--- src/rtl/dpipe_reg_if.sv ---
// Handshake bundle for dpipe_reg: producer side (in_*), consumer side (out_*), flush and occupancy.
// The slave modport is the pipeline's view; the master modport is the surrounding datapath's view.
interface dpipe_reg_if #(
   parameter int M = 32,
   parameter int N = 2
);
   localparam int CW = $clog2(N + 1);

   logic          flush;
   logic          in_valid;
   logic          in_ready;
   logic [M-1:0]  in_data;
   logic          out_valid;
   logic          out_ready;
   logic [M-1:0]  out_data;
   logic [CW-1:0] count;

   modport master (
      output flush,
      output in_valid,
      output in_data,
      output out_ready,
      input  in_ready,
      input  out_valid,
      input  out_data,
      input  count
   );

   modport slave (
      input  flush,
      input  in_valid,
      input  in_data,
      input  out_ready,
      output in_ready,
      output out_valid,
      output out_data,
      output count
   );
endinterface

--- src/rtl/dpipe_reg.sv ---
// Elastic N-stage pipeline register with per-stage valid, bubble squeezing and synchronous flush.
// Latency N edges when unstalled; in_ready is the combinational ready chain, outputs come straight from flops.
module dpipe_reg #(
   parameter int M = 32,
   parameter int N = 2
) (
   input  logic       i_clk,
   input  logic       i_rst,
   dpipe_reg_if.slave io_pipe
);
   localparam int CW = $clog2(N + 1);

   logic [N-1:0]  r_v;
   logic [M-1:0]  r_d [N];
   logic [CW-1:0] r_count;

   logic [N:0]    w_rdy;
   logic [N-1:0]  w_up_v;
   logic [M-1:0]  w_up_d [N];
   logic [N-1:0]  w_v_nxt;
   logic [CW-1:0] w_count_nxt;

   // A stage can take new data if it is empty or its own content moves on this edge.
   assign w_rdy[N]  = io_pipe.out_ready;
   assign w_up_v[0] = io_pipe.in_valid;
   assign w_up_d[0] = io_pipe.in_data;

   for (genvar gi = 0; gi < N; gi++) begin : g_stage
      assign w_rdy[gi] = ~r_v[gi] | w_rdy[gi+1];

      if (gi > 0) begin : g_link
         assign w_up_v[gi] = r_v[gi-1];
         assign w_up_d[gi] = r_d[gi-1];
      end

      always_ff @(posedge i_clk or posedge i_rst) begin
         if (i_rst) begin
            r_d[gi] <= '0;
         end else if (!io_pipe.flush && w_rdy[gi] && w_up_v[gi]) begin
            r_d[gi] <= w_up_d[gi];
         end
      end
   end

   always_comb begin
      w_v_nxt     = r_v;
      w_count_nxt = '0;
      for (int i = 0; i < N; i++) begin
         if (io_pipe.flush) begin
            w_v_nxt[i] = 1'b0;
         end else if (w_rdy[i]) begin
            w_v_nxt[i] = w_up_v[i];
         end
         w_count_nxt = w_count_nxt + CW'(w_v_nxt[i]);
      end
   end

   always_ff @(posedge i_clk or posedge i_rst) begin
      if (i_rst) begin
         r_v     <= '0;
         r_count <= '0;
      end else begin
         r_v     <= w_v_nxt;
         r_count <= w_count_nxt;
      end
   end

   assign io_pipe.in_ready  = w_rdy[0] & ~io_pipe.flush;
   assign io_pipe.out_valid = r_v[N-1];
   assign io_pipe.out_data  = r_d[N-1];
   assign io_pipe.count     = r_count;

   a_count_matches_valids: assert property (
      @(posedge i_clk) disable iff (i_rst)
      r_count == CW'($countones(r_v))
   );

   // A stalled head item must be presented unchanged until it is taken.
   a_stall_holds_head: assert property (
      @(posedge i_clk) disable iff (i_rst)
      (r_v[N-1] && !io_pipe.out_ready && !io_pipe.flush) |=> (r_v[N-1] && $stable(r_d[N-1]))
   );
endmodule
--- src/flat_wrapper.sv ---
// flat-port wrapper written by rule: the top's interface ports become plain ports
module dpipe_reg_flat 
#(
   parameter int M = 32,
   parameter int N = 2
)
  (i_clk, i_rst, io_pipe_flush, io_pipe_in_valid, io_pipe_in_data, io_pipe_out_ready, io_pipe_in_ready, io_pipe_out_valid, io_pipe_out_data, io_pipe_count);
  dpipe_reg_if #(.M(M), .N(N)) io_pipe_i ();
  input  logic i_clk;
  input  logic i_rst;
  input wire logic [$bits(io_pipe_i.flush)-1:0] io_pipe_flush;
  input wire logic [$bits(io_pipe_i.in_valid)-1:0] io_pipe_in_valid;
  input wire logic [$bits(io_pipe_i.in_data)-1:0] io_pipe_in_data;
  input wire logic [$bits(io_pipe_i.out_ready)-1:0] io_pipe_out_ready;
  output wire logic [$bits(io_pipe_i.in_ready)-1:0] io_pipe_in_ready;
  output wire logic [$bits(io_pipe_i.out_valid)-1:0] io_pipe_out_valid;
  output wire logic [$bits(io_pipe_i.out_data)-1:0] io_pipe_out_data;
  output wire logic [$bits(io_pipe_i.count)-1:0] io_pipe_count;
  assign io_pipe_i.flush = io_pipe_flush;
  assign io_pipe_i.in_valid = io_pipe_in_valid;
  assign io_pipe_i.in_data = io_pipe_in_data;
  assign io_pipe_i.out_ready = io_pipe_out_ready;
  assign io_pipe_in_ready = io_pipe_i.in_ready;
  assign io_pipe_out_valid = io_pipe_i.out_valid;
  assign io_pipe_out_data = io_pipe_i.out_data;
  assign io_pipe_count = io_pipe_i.count;
  dpipe_reg #(.M(M), .N(N)) u_core (.i_clk(i_clk), .i_rst(i_rst), .io_pipe(io_pipe_i));
endmodule
--- config.mk ---
export PLATFORM = ihp-sg13g2
export DESIGN_NAME = dpipe_reg_flat
export DESIGN_NICKNAME = d
export VERILOG_FILES = /design/src/rtl/dpipe_reg_if.sv /design/src/rtl/dpipe_reg.sv /design/src/flat_wrapper.sv
export SDC_FILE = /design/constraint.sdc
export NUM_CORES = 1
export LEC_CHECK = 0
export ABC_AREA = 1
export BUFFER_PORTS_ARGS = -buffer_cell sg13g2_buf_2
export CAP_MARGIN = 0
export CORE_AREA = 24 24 140 154
export DETAILED_ROUTE_END_ITERATION = 10
export DIE_AREA = 0 0 164 178
export SYNTH_ARGS = -nofsm -noshare
export SYNTH_HDL_FRONTEND = slang
export SYNTH_SLANG_ARGS = --single-unit
--- constraint.sdc ---
create_clock -name i_clk -period 1.63 [get_ports i_clk]
set_input_delay 0 -clock i_clk [delete_from_list [all_inputs] [get_ports i_clk]]
set_output_delay 0 -clock i_clk [all_outputs]
set_load 0.05 [all_outputs]
==> impl_metrics.tcl, run 1 <==
set metrics [dict create \
    status "complete, but fails checks" \
    violations "fanout limit" \
    gp_congestion 0.501 \
    grt_pass1_vias 2567 \
    ys_types 15 \
    cts.clk_slew.worst_paths_ns 0.03 \
    cts_max_level 4 \
    yosysSeqAreaShare_pct 57.8 \
    ys_top_cells_by_count "68 x dfrbpq_1, 60 x nand2_2, 41 x buf_1, 41 x nand2_1, 36 x inv_1" \
    hold_path.class "in -> async" \
    leakagePower_nw 498 \
    drt_wl_total_mm 11.0 \
    area_delta_synth_final_pct 25.6 \
    reg2reg_depth 6 \
    dp_hpwl_mm 8.28 \
    p_per_area_nw_per_um2 649 \
    numClockSinks 68 \
    via_per_inst 5.34 \
    drt_iter0_drc 171 \
    fillers 843 \
    num_vias 2444 \
    pre_cts_ws_ns 0.472 \
    setup_tns_ns 0 \
    intPower_mw 3.63 \
    clk_latency_ns 0.33 \
    p_comb_share_pct 16.5 \
    wl_per_cell_um 23.9 \
    path_max_fanout 8 \
    grt_pass1_wl_mm 17.2 \
    io_buffers 72 \
    seq_power_share_pct 57.4 \
    finalHoldViolCount 0 \
    numCtsBuffers 17 \
    grt_max_degree 17 \
    rsz0062_at_grt "no" \
    dominantRegCellSynth "dfrbpq_1" \
    postSynthAreaPerCell_um2 17.4 \
    yosysTopAreaCellShare_pct 57.8 \
    num_rows 33 \
    critPathRequiredTime_ns 1.84 \
    fp.dieH_um 178 \
    critical_path.top_delay_family "buffers and inverters" \
    clkPwrFrac_pct 26.2 \
    postRouteAntennaNets 0 \
    synth_area_leader_cell "dfrbpq_1" \
    layout_min_cycle_time_ns 1.32 \
    clk_root_buffer_cell "buf_4" \
    dieWidth_um 164 \
    cp_common_cell "buf_1" \
    syn_nets 369 \
    r2r-end "u_core.r_d[38]" \
    cpMaxStageDelayCell "dlygate4sd3_1" \
    dr.pass1.iters 4 \
    crit_path_end_kind "flop" \
    ioPinCount 73 \
    grt-ovfl-total 0 \
    p_switching_mw 1.07 \
    skew_ns 0.00507 \
    cts.repair.resized 0 \
    synth_cells 332 \
    tap-cell-count 0 \
    dieArea_um2 29200 \
    synth-seq-cells 68 \
    drc 0 \
    cp.arrival_ns 1.53 \
    start_kind "flop" \
    n_antenna_cell 0 \
    max_freq_mhz 758 \
    ys_warn_count 1 \
    slew_viol_final 0 \
    rrSetupSlack_ns 0.31 \
    setup_viol 0 \
    drive_above_1_share_pct 33.4 \
    worstMarginPinSlew_ns 0.396 \
    path_cells "nand3_1 > buf_1 > buf_1 > nand4_1 > dlygate4sd3_1 > nand2_2" \
    cts_tree "built" \
    drv_fanout 1 \
    antenna_found_initial 0 \
    cap_violations 0 \
    cts_setup_buffers 0 \
    nets 485 \
    reg2reg_from "u_core.r_v[1]" \
    period_share_pct 81.0 \
    grt_use_total_pct 5.39 \
    max_stage_delay_ns 0.42 \
    finish.utilization_pct 50.2 \
    crit_type "reg -> reg" \
    start_util_pct 39.9 \
    clockBufferDepth 2 \
    ir_worst_vdd_mv 7.39 \
    yosysMostFrequentCell "dfrbpq_1" \
    synth_area_um2 5760 \
    max-slew-margin-rel_pct 84.2 \
    timing.hold.ws_ns 0.125 \
    core_area_um2 14400 \
    total_power_mw 4.69 \
    final.setup.worst_slack_ns 0.310 \
    p_sw_share_pct 22.7 \
    ys_top_cells_by_area "dfrbpq_1 58%, nand2_2 11%, nand4_1 6.2%" \
    crit_buf_inv 3 \
]
==> power by group through the flow <==
stage	sequential [mW]	clock (mW)	combinational (mW)
after floorplan	2.69	0	0.581
after global placement	2.71	0	0.722
after detailed placement	2.72	0	0.727
after CTS	2.70	1.26	0.784
after global routing	2.72	1.32	0.839
final	2.69	1.23	0.773
==> cell usage in the layout (no fill, tap or decap), types with 2 or more instances in the layout <==
cell and n:
dfrbpq_1 68, nand3_1 3, inv_1 48, and2_1 2, buf_1 38, nand2_2 60, nand4_1 33, dlygate4sd3_1 39
o21ai_1 32, nand2_1 41, buf_2 74, inv_2 2, buf_8 16
==> metal layers <==
metal	global-route usage (%)	routed length [um]	share of wire, %	vias up
Metal5	0	0	0	-
Metal4	0	128	1.2	0
Metal3	8.00	4510	41	24
Metal2	14.3	6330	58	1093
Metal1	-	-	-	1327
==> how the worst max path moves through the flow <==
stage / start / endpoint / cells after the start
2_1_floorplan: i_rst / u_core.io_pipe.count[0] / 1
3_3_place_gp: io_pipe_flush / u_core.r_d[46] / 7
3_5_place_dp: io_pipe_flush / u_core.r_d[49] / 7
4_1_cts: u_core.r_v[1] / u_core.r_d[38] / 6
5_1_grt: u_core.r_v[1] / u_core.r_d[38] / 6
6_report: u_core.r_v[1] / u_core.r_d[38] / 6
==> registers in the layout, indices dropped and copies added (netlist names) <==
| signal | flops |
|---|---|
| u_core.io_pipe.out_data | 32 |
| u_core.r_d | 32 |
| u_core.r_v | 2 |
| u_core.io_pipe.count | 2 |
==> per-stage QoR <==
step,instance area (um2),std cells
floorplan,5760,332
global placement,6140,390
detailed placement,6140,390
CTS,7240,458
global route,7240,458
finish,7240,458
==> tightest hold or removal path, stage by stage <==
cell and delay, ns:
buf_2 0.06, inv_1 0.09, buf_1 0.17
==> cell families after synthesis <==
group | count (synthesis) | synth area share [%]
AND/OR/NAND/NOR | 139 | 23.5
flip-flops | 68 | 57.8
AO/OA/AOI/OAI | 33 | 5.20
buffers and inverters | 92 | 13.4
==> cell type report <==
type	instances	area, um2	share of cell area, %
Clock buffer	17	392	5.41
Clock inverter	12	65.3	0.902
Inverter	38	210	2.91
Multi-Input combinational cell	172	1650	22.9
Sequential cell	68	3330	46.0
Timing Repair Buffer	151	1580	21.9
==> what timing repair did <==
item / CTS / global route
endpoints found under the hold margin: 36 / 0
hold buffers: 39 / 0
setup endpoints to repair: 0 / 0
(Power assumes the default switching activity.)
==> run 2, diff against run 1 <==
Clock period 1.63 ns to 1.14 ns, I/O delays scaled along.
==> run 2 against run 1 <==
The flow still finishes with violations (fanout limit). Routed wire length grew 0.45%. Core utilization grew 0.80 points. Sequential share of layout area shrank 0.73 points. Via count shrank 0.70%. Flip-flop and latch count is the same. Worst setup slack lost 0.22 ns. Critical path type is now reg -> out. Largest power group unchanged.
==> impl_metrics.tcl, run 2 (synthesized netlist as in run 1, its figures left out) <==
set metrics [dict create \
    p_switching_mw 1.53 \
    slew_viol_final 0 \
    ir_worst_vdd_mv 29.4 \
    gp_congestion 0.501 \
    p_sw_share_pct 22.7 \
    period_share_pct 92.2 \
    max-slew-margin-rel_pct 90.3 \
    numClockSinks 68 \
    setup_tns_ns 0 \
    n_antenna_cell 0 \
    critPathLaunch "u_core.r_v[1]" \
    drv_fanout 1 \
    antenna_found_initial 0 \
    dr.pass1.iters 4 \
    reg2reg_depth 4 \
    intPower_mw 5.20 \
    num_rows 33 \
    grt_pass1_wl_mm 16.8 \
    wl_per_cell_um 23.6 \
    drt_wl_total_mm 11.0 \
    setup_viol 0 \
    nets 494 \
    critPathRequiredTime_ns 1.14 \
    crit_end "io_pipe_in_ready" \
    clk_latency_ns 0.33 \
    finalHoldViolCount 0 \
    grt_use_total_pct 5.29 \
    status "complete, but fails checks" \
    dieArea_um2 29200 \
    ioPinCount 73 \
    via_per_inst 5.20 \
    grt-ovfl-total 0 \
    seq_power_share_pct 57.1 \
    final_common_cell "buf_2" \
    r2r-end "u_core.io_pipe.count[1]" \
    clkPwrFrac_pct 26.2 \
    rrSetupSlack_ns 0.12 \
    cts.clk_slew.worst_paths_ns 0.03 \
    p_comb_share_pct 16.7 \
    tap-cell-count 0 \
    start_util_pct 39.9 \
    hold_path.class "in -> reg" \
    fin_area_um2 7350 \
    placedInstanceArea_um2 6270 \
    fp.dieH_um 178 \
    cap_violations 0 \
    finish.utilization_pct 51.0 \
    path_max_fanout 8 \
    drive_above_1_share_pct 34.9 \
    clockBufferDepth 2 \
    rsz0062_at_grt "no" \
    max_freq_mhz 952 \
    layout_common_cells "77 x buf_2, 68 x dfrbpq_1, 60 x nand2_2" \
    grt_pass1_vias 2548 \
    crit_type "reg -> out" \
    drc 0 \
    leakagePower_nw 494 \
    drt_iter0_drc 70 \
    crit_path_end_kind "primary output" \
    layout_min_cycle_time_ns 1.05 \
    cts_max_level 4 \
    area_delta_synth_final_pct 27.7 \
    io_buffers 72 \
    reg2reg_from "u_core.r_v[1]" \
    clk_root_buffer_cell "buf_4" \
    dieWidth_um 164 \
    violations "fanout limit" \
    worstMarginPinSlew_ns 0.242 \
    stdcell_count 467 \
    dp.cells 400 \
    dp_hpwl_mm 8.52 \
    p_per_area_nw_per_um2 915 \
    cts_tree "built" \
    start_kind "flop" \
    numCtsBuffers 17 \
    core_area_um2 14400 \
    num_vias 2427 \
    skew_ns 0.00502 \
    cp.arrival_ns 1.05 \
    postRouteAntennaNets 0 \
    grt_max_degree 17 \
]
==> run 2: cell types whose count changed in the layout (fill, tap and decap cells not counted), sizes merged <==
cell | before | now
buf | 129 | 140
dlygate4sd3 | 39 | 37
==> run 2: per-stage QoR <==
stage                     total power [mW]  setup WS (ns)  hold WS (ns)
after global placement                4.91          0.213         0.161
after CTS                             6.79        0.00833         0.215
after global routing                  6.98         0.0115         0.200
after floorplan                       4.67          0.150        0.0689
final                                 6.73         0.0893         0.228
after detailed placement              4.94          0.164         0.167
==> run 2: cell type report <==
type                    count  area, um2
clock buffers              17        392
fillers                   832       7080
flip-flops and latches     68       3330
multi-input cells         172       1650
repair buffers            160       1700
clock inverters            12       65.3
inverters                  38        212
==> run 2: timing repair <==
| item | in CTS | in global routing |
|---|---|---|
| pin swaps | 0 | 1 |
| setup buffers | 0 | 1 |
| resized for setup | 3 | 2 |
| hold buffers | 37 | 0 |
| hold endpoints to repair | 36 | 0 |
| endpoints found under the setup margin | 1 | 1 |
==> run 2: critical path, stage by stage (launching register included) <==
cell and delay, ns:
dfrbpq_1 0.19, nand3_1 0.06, buf_4 0.12, buf_4 0.12
and2_1 0.10, buf_4 0.13
==> run 2: how the worst min path moves through the flow <==
stage          depth (start not counted)                start  slack [ns]        endpoint
2_1_floorplan                          1        io_pipe_flush        0.07   u_core.r_v[1]
3_3_place_gp                           2        io_pipe_flush        0.16   u_core.r_v[1]
3_5_place_dp                           2        io_pipe_flush        0.17   u_core.r_v[1]
4_1_cts                                4  io_pipe_in_data[14]        0.22  u_core.r_d[46]
5_1_grt                                4   io_pipe_in_data[0]        0.20  u_core.r_d[32]
6_report                               4  io_pipe_in_data[14]        0.23  u_core.r_d[46]
==> run 2: power by group through the flow <==
| stage | registers, mW | clock network [mW] | logic, mW |
|---|---|---|---|
| final | 3.84 | 1.76 | 1.13 |
| after global routing | 3.87 | 1.90 | 1.22 |
| after CTS | 3.84 | 1.80 | 1.15 |
| after detailed placement | 3.87 | 0 | 1.07 |
| after global placement | 3.87 | 0 | 1.05 |
| after floorplan | 3.84 | 0 | 0.831 |
==> run 2: metal layers <==
layer | track usage [%] | wire length (um) | part of all wire [%]
Metal2 | 13.8 | 6270 | 57
Metal3 | 7.91 | 4610 | 42
Metal4 | 0.155 | 140 | 1.3
Metal5 | 0 | 0 | 0
==> run 3, diff against run 2 <==
Settings changed: ABC_AREA 1 to unset, CORE_AREA 24 24 140 154 to 24 24 124 137, DIE_AREA 0 0 164 178 to 0 0 148 161, PLACE_DENSITY set to 0.76.
==> run 3 against run 2 <==
Area after synthesis is 11% lower. Via count is 33% lower. The run still ends with fanout limit unresolved. Global-route usage hardly changed. Highest routed layer unchanged.
==> impl_metrics.tcl, run 3 <==
set metrics [dict create \
    drive_above_1_share_pct 34.0 \
    crit_path_end_kind "flop" \
    clkPwrFrac_pct 24.6 \
    ir_worst_vdd_mv 13.2 \
    drt_iter0_drc 87 \
    pre_cts_ws_ns 0.0467 \
    hold_path.class "in -> reg" \
    max-slew-margin-rel_pct 91.0 \
    yosysMostFrequentCell "dfrbpq_1" \
    yosysSeqAreaShare_pct 65.1 \
    wl_metal2_mm 4.95 \
    fillers 507 \
    final.setup.worst_slack_ns 0.0828 \
    ys_types 17 \
    dominantRegCellSynth "dfrbpq_1" \
    busiest_layer "Metal2" \
    grt-ovfl-total 0 \
    num_vias 1627 \
    synth_area_leader_cell "dfrbpq_1" \
    synth-seq-cells 68 \
    io_buffers 72 \
    placedInstanceArea_um2 5500 \
    ioPinCount 73 \
    yosysTopAreaCellShare_pct 65.1 \
    cts.clk_slew.worst_paths_ns 0.03 \
    cp.arrival_ns 1.27 \
    finalHoldViolCount 0 \
    setup_tns_ns 0 \
    timing.hold.ws_ns 0.203 \
    dieArea_um2 23800 \
    max_freq_mhz 946 \
    postSynthAreaPerCell_um2 27.2 \
    p_per_area_nw_per_um2 1080 \
    via_per_inst 5.27 \
    grt_pass1_wl_mm 13.2 \
    p_sw_share_pct 22.8 \
    dr.pass1.iters 4 \
    clockBufferDepth 2 \
    fp.dieH_um 161 \
    use_metal2_pct 13.6 \
    layout_min_cycle_time_ns 1.06 \
    final_common_cell "buf_2" \
    cts_max_level 4 \
    p_switching_mw 1.62 \
    drt_wl_total_mm 8.63 \
    grt_use_total_pct 5.27 \
    status "complete, but fails checks" \
    synth_area_um2 5120 \
    seq_area_um2 3330 \
    core_area_um2 10900 \
    worstMarginPinSlew_ns 0.227 \
    cts_setup_buffers 0 \
    grt_max_degree 17 \
    setup_viol 0 \
    dp_hpwl_mm 6.49 \
    metal3_usage_pct 8.06 \
    cpMaxStageDelayCell "dfrbpq_1" \
    leakagePower_nw 338 \
    cp_common_cell "buf_4" \
    path_max_fanout 8 \
    ys_top_cells_by_count "68 x dfrbpq_1, 62 x mux2_1, 32 x buf_1" \
    skew_ns 0.00295 \
    start_util_pct 46.8 \
    postRouteAntennaNets 0 \
    num_rows 29 \
    violations "fanout limit" \
    rsz0062_at_grt "no" \
    intPower_mw 5.49 \
    gp_congestion 0.502 \
    n_antenna_cell 0 \
    cts_tree "built" \
    clk_latency_ns 0.33 \
    numCtsBuffers 17 \
    ys_warn_count 1 \
    drc 0 \
    period_share_pct 92.7 \
    area_delta_synth_final_pct 28.4 \
    antenna_found_initial 0 \
    p_comb_share_pct 19.0 \
    ys_top_cells_by_area "dfrbpq_1 65%, mux2_1 22%, buf_1 4.5%" \
    numClockSinks 68 \
    path_cells "nor2b_2 > nand2_2 > nand3b_1 > buf_4 > buf_4 > mux2_1" \
    cap_violations 0 \
    multi_input_area_um2 1300 \
    tap-cell-count 0 \
    metal4_usage_pct 0 \
    layout_common_cells "78 x buf_2, 68 x dfrbpq_1, 62 x mux2_1" \
    max_stage_delay_ns 0.18 \
    start_kind "flop" \
    critPathRequiredTime_ns 1.35 \
    crit_type "reg -> reg" \
    slew_viol_final 0 \
    wl_metal4_um 12 \
    wl_per_cell_um 27.9 \
    synth_cells 188 \
    nets 336 \
    fin_area_um2 6570 \
    syn_nets 225 \
    finish.utilization_pct 60.1 \
    seq_power_share_pct 56.4 \
    grt_pass1_vias 1857 \
    dieWidth_um 148 \
    drv_fanout 1 \
    clk_root_buffer_cell "buf_4" \
    dr_wl_metal3_mm 3.67 \
]
[run 3: cell count changes in the layout (fill, tap and decap cells not counted), sizes merged, moves of 2 or more]
| cell | previous run | this run |
|---|---|---|
| o21ai | 32 | 2 |
| nor2 | 0 | 3 |
| buf | 140 | 112 |
| a21oi | 1 | 3 |
| and2 | 2 | 0 |
| inv | 50 | 14 |
| nand2 | 101 | 1 |
| nand4 | 33 | 0 |
| nand3 | 3 | 0 |
| nor2b | 0 | 2 |
| mux2 | 0 | 64 |
[run 3: cell type report]
cell class                      instances  area share (%)
Multi-Input combinational cell         78            19.8
Inverter                                2           0.193
Clock inverter                         12           0.994
Clock buffer                           17            5.96
Timing Repair Buffer                  132            22.4
Sequential cell                        68            50.7
[run 3: worst paths after layout]
kind                                      from                          end  slack, ns  cells past startpoint
worst max-delay path             u_core.r_v[1]               u_core.r_d[50]       0.08                      6
worst min-delay path             io_pipe_flush      u_core.io_pipe.count[0]       0.20                      3
worst max register to register   u_core.r_v[1]               u_core.r_d[50]       0.08                      6
worst min register to register  u_core.r_d[61]  u_core.io_pipe.out_data[29]       0.31                      1
max in group asynchronous                i_rst               u_core.r_d[43]       0.41                      5
min in group asynchronous                i_rst               u_core.r_d[32]       0.32                      3
[run 3: cell families after synthesis]
group / Yosys count / share of synthesized area [%]
flops: 68 / 65.1
mux: 64 / 22.7
buf+inv: 42 / 9.53
simple gates: 8 / 1.49
compound gates: 5 / 0.886
xor+xnor: 1 / 0.283
[run 3: power groups by stage]
stage	Clock (mW)	Combinational (mW)	Sequential, mW
final	1.75	1.35	4.01
after detailed placement	0	1.29	4.05
after floorplan	0	1.07	3.98
after CTS	1.78	1.37	4.02
after global placement	0	1.28	4.03
after global routing	1.90	1.43	4.06
[run 3: metal layers]
metal,vias up,part of all wire [%]
Metal5,-,0
Metal4,0,0.14
Metal3,2,42
Metal2,725,57
Metal1,900,-
[run 3: worst max-delay path, delay by kind of cell (launching register included)]
family                 cells  cell delay [ns]
buffers and inverters      2             0.28
flip-flops                 1             0.18
multiplexers               1             0.17
AND/OR/NAND/NOR            3             0.30
[run 3: per-stage QoR]
stage / power (mW) / std cells
after floorplan: 5.05 / 188
after global placement: 5.31 / 243
after detailed placement: 5.34 / 243
after CTS: 7.17 / 309
after global routing: 7.39 / 309
final: 7.11 / 309
[run 3: timing repair]
item / in CTS / in global routing
hold buffers: 37 / 0
endpoints found under the setup margin: 0 / 16
endpoints found under the hold margin: 40 / 0
resized for setup: 0 / 2
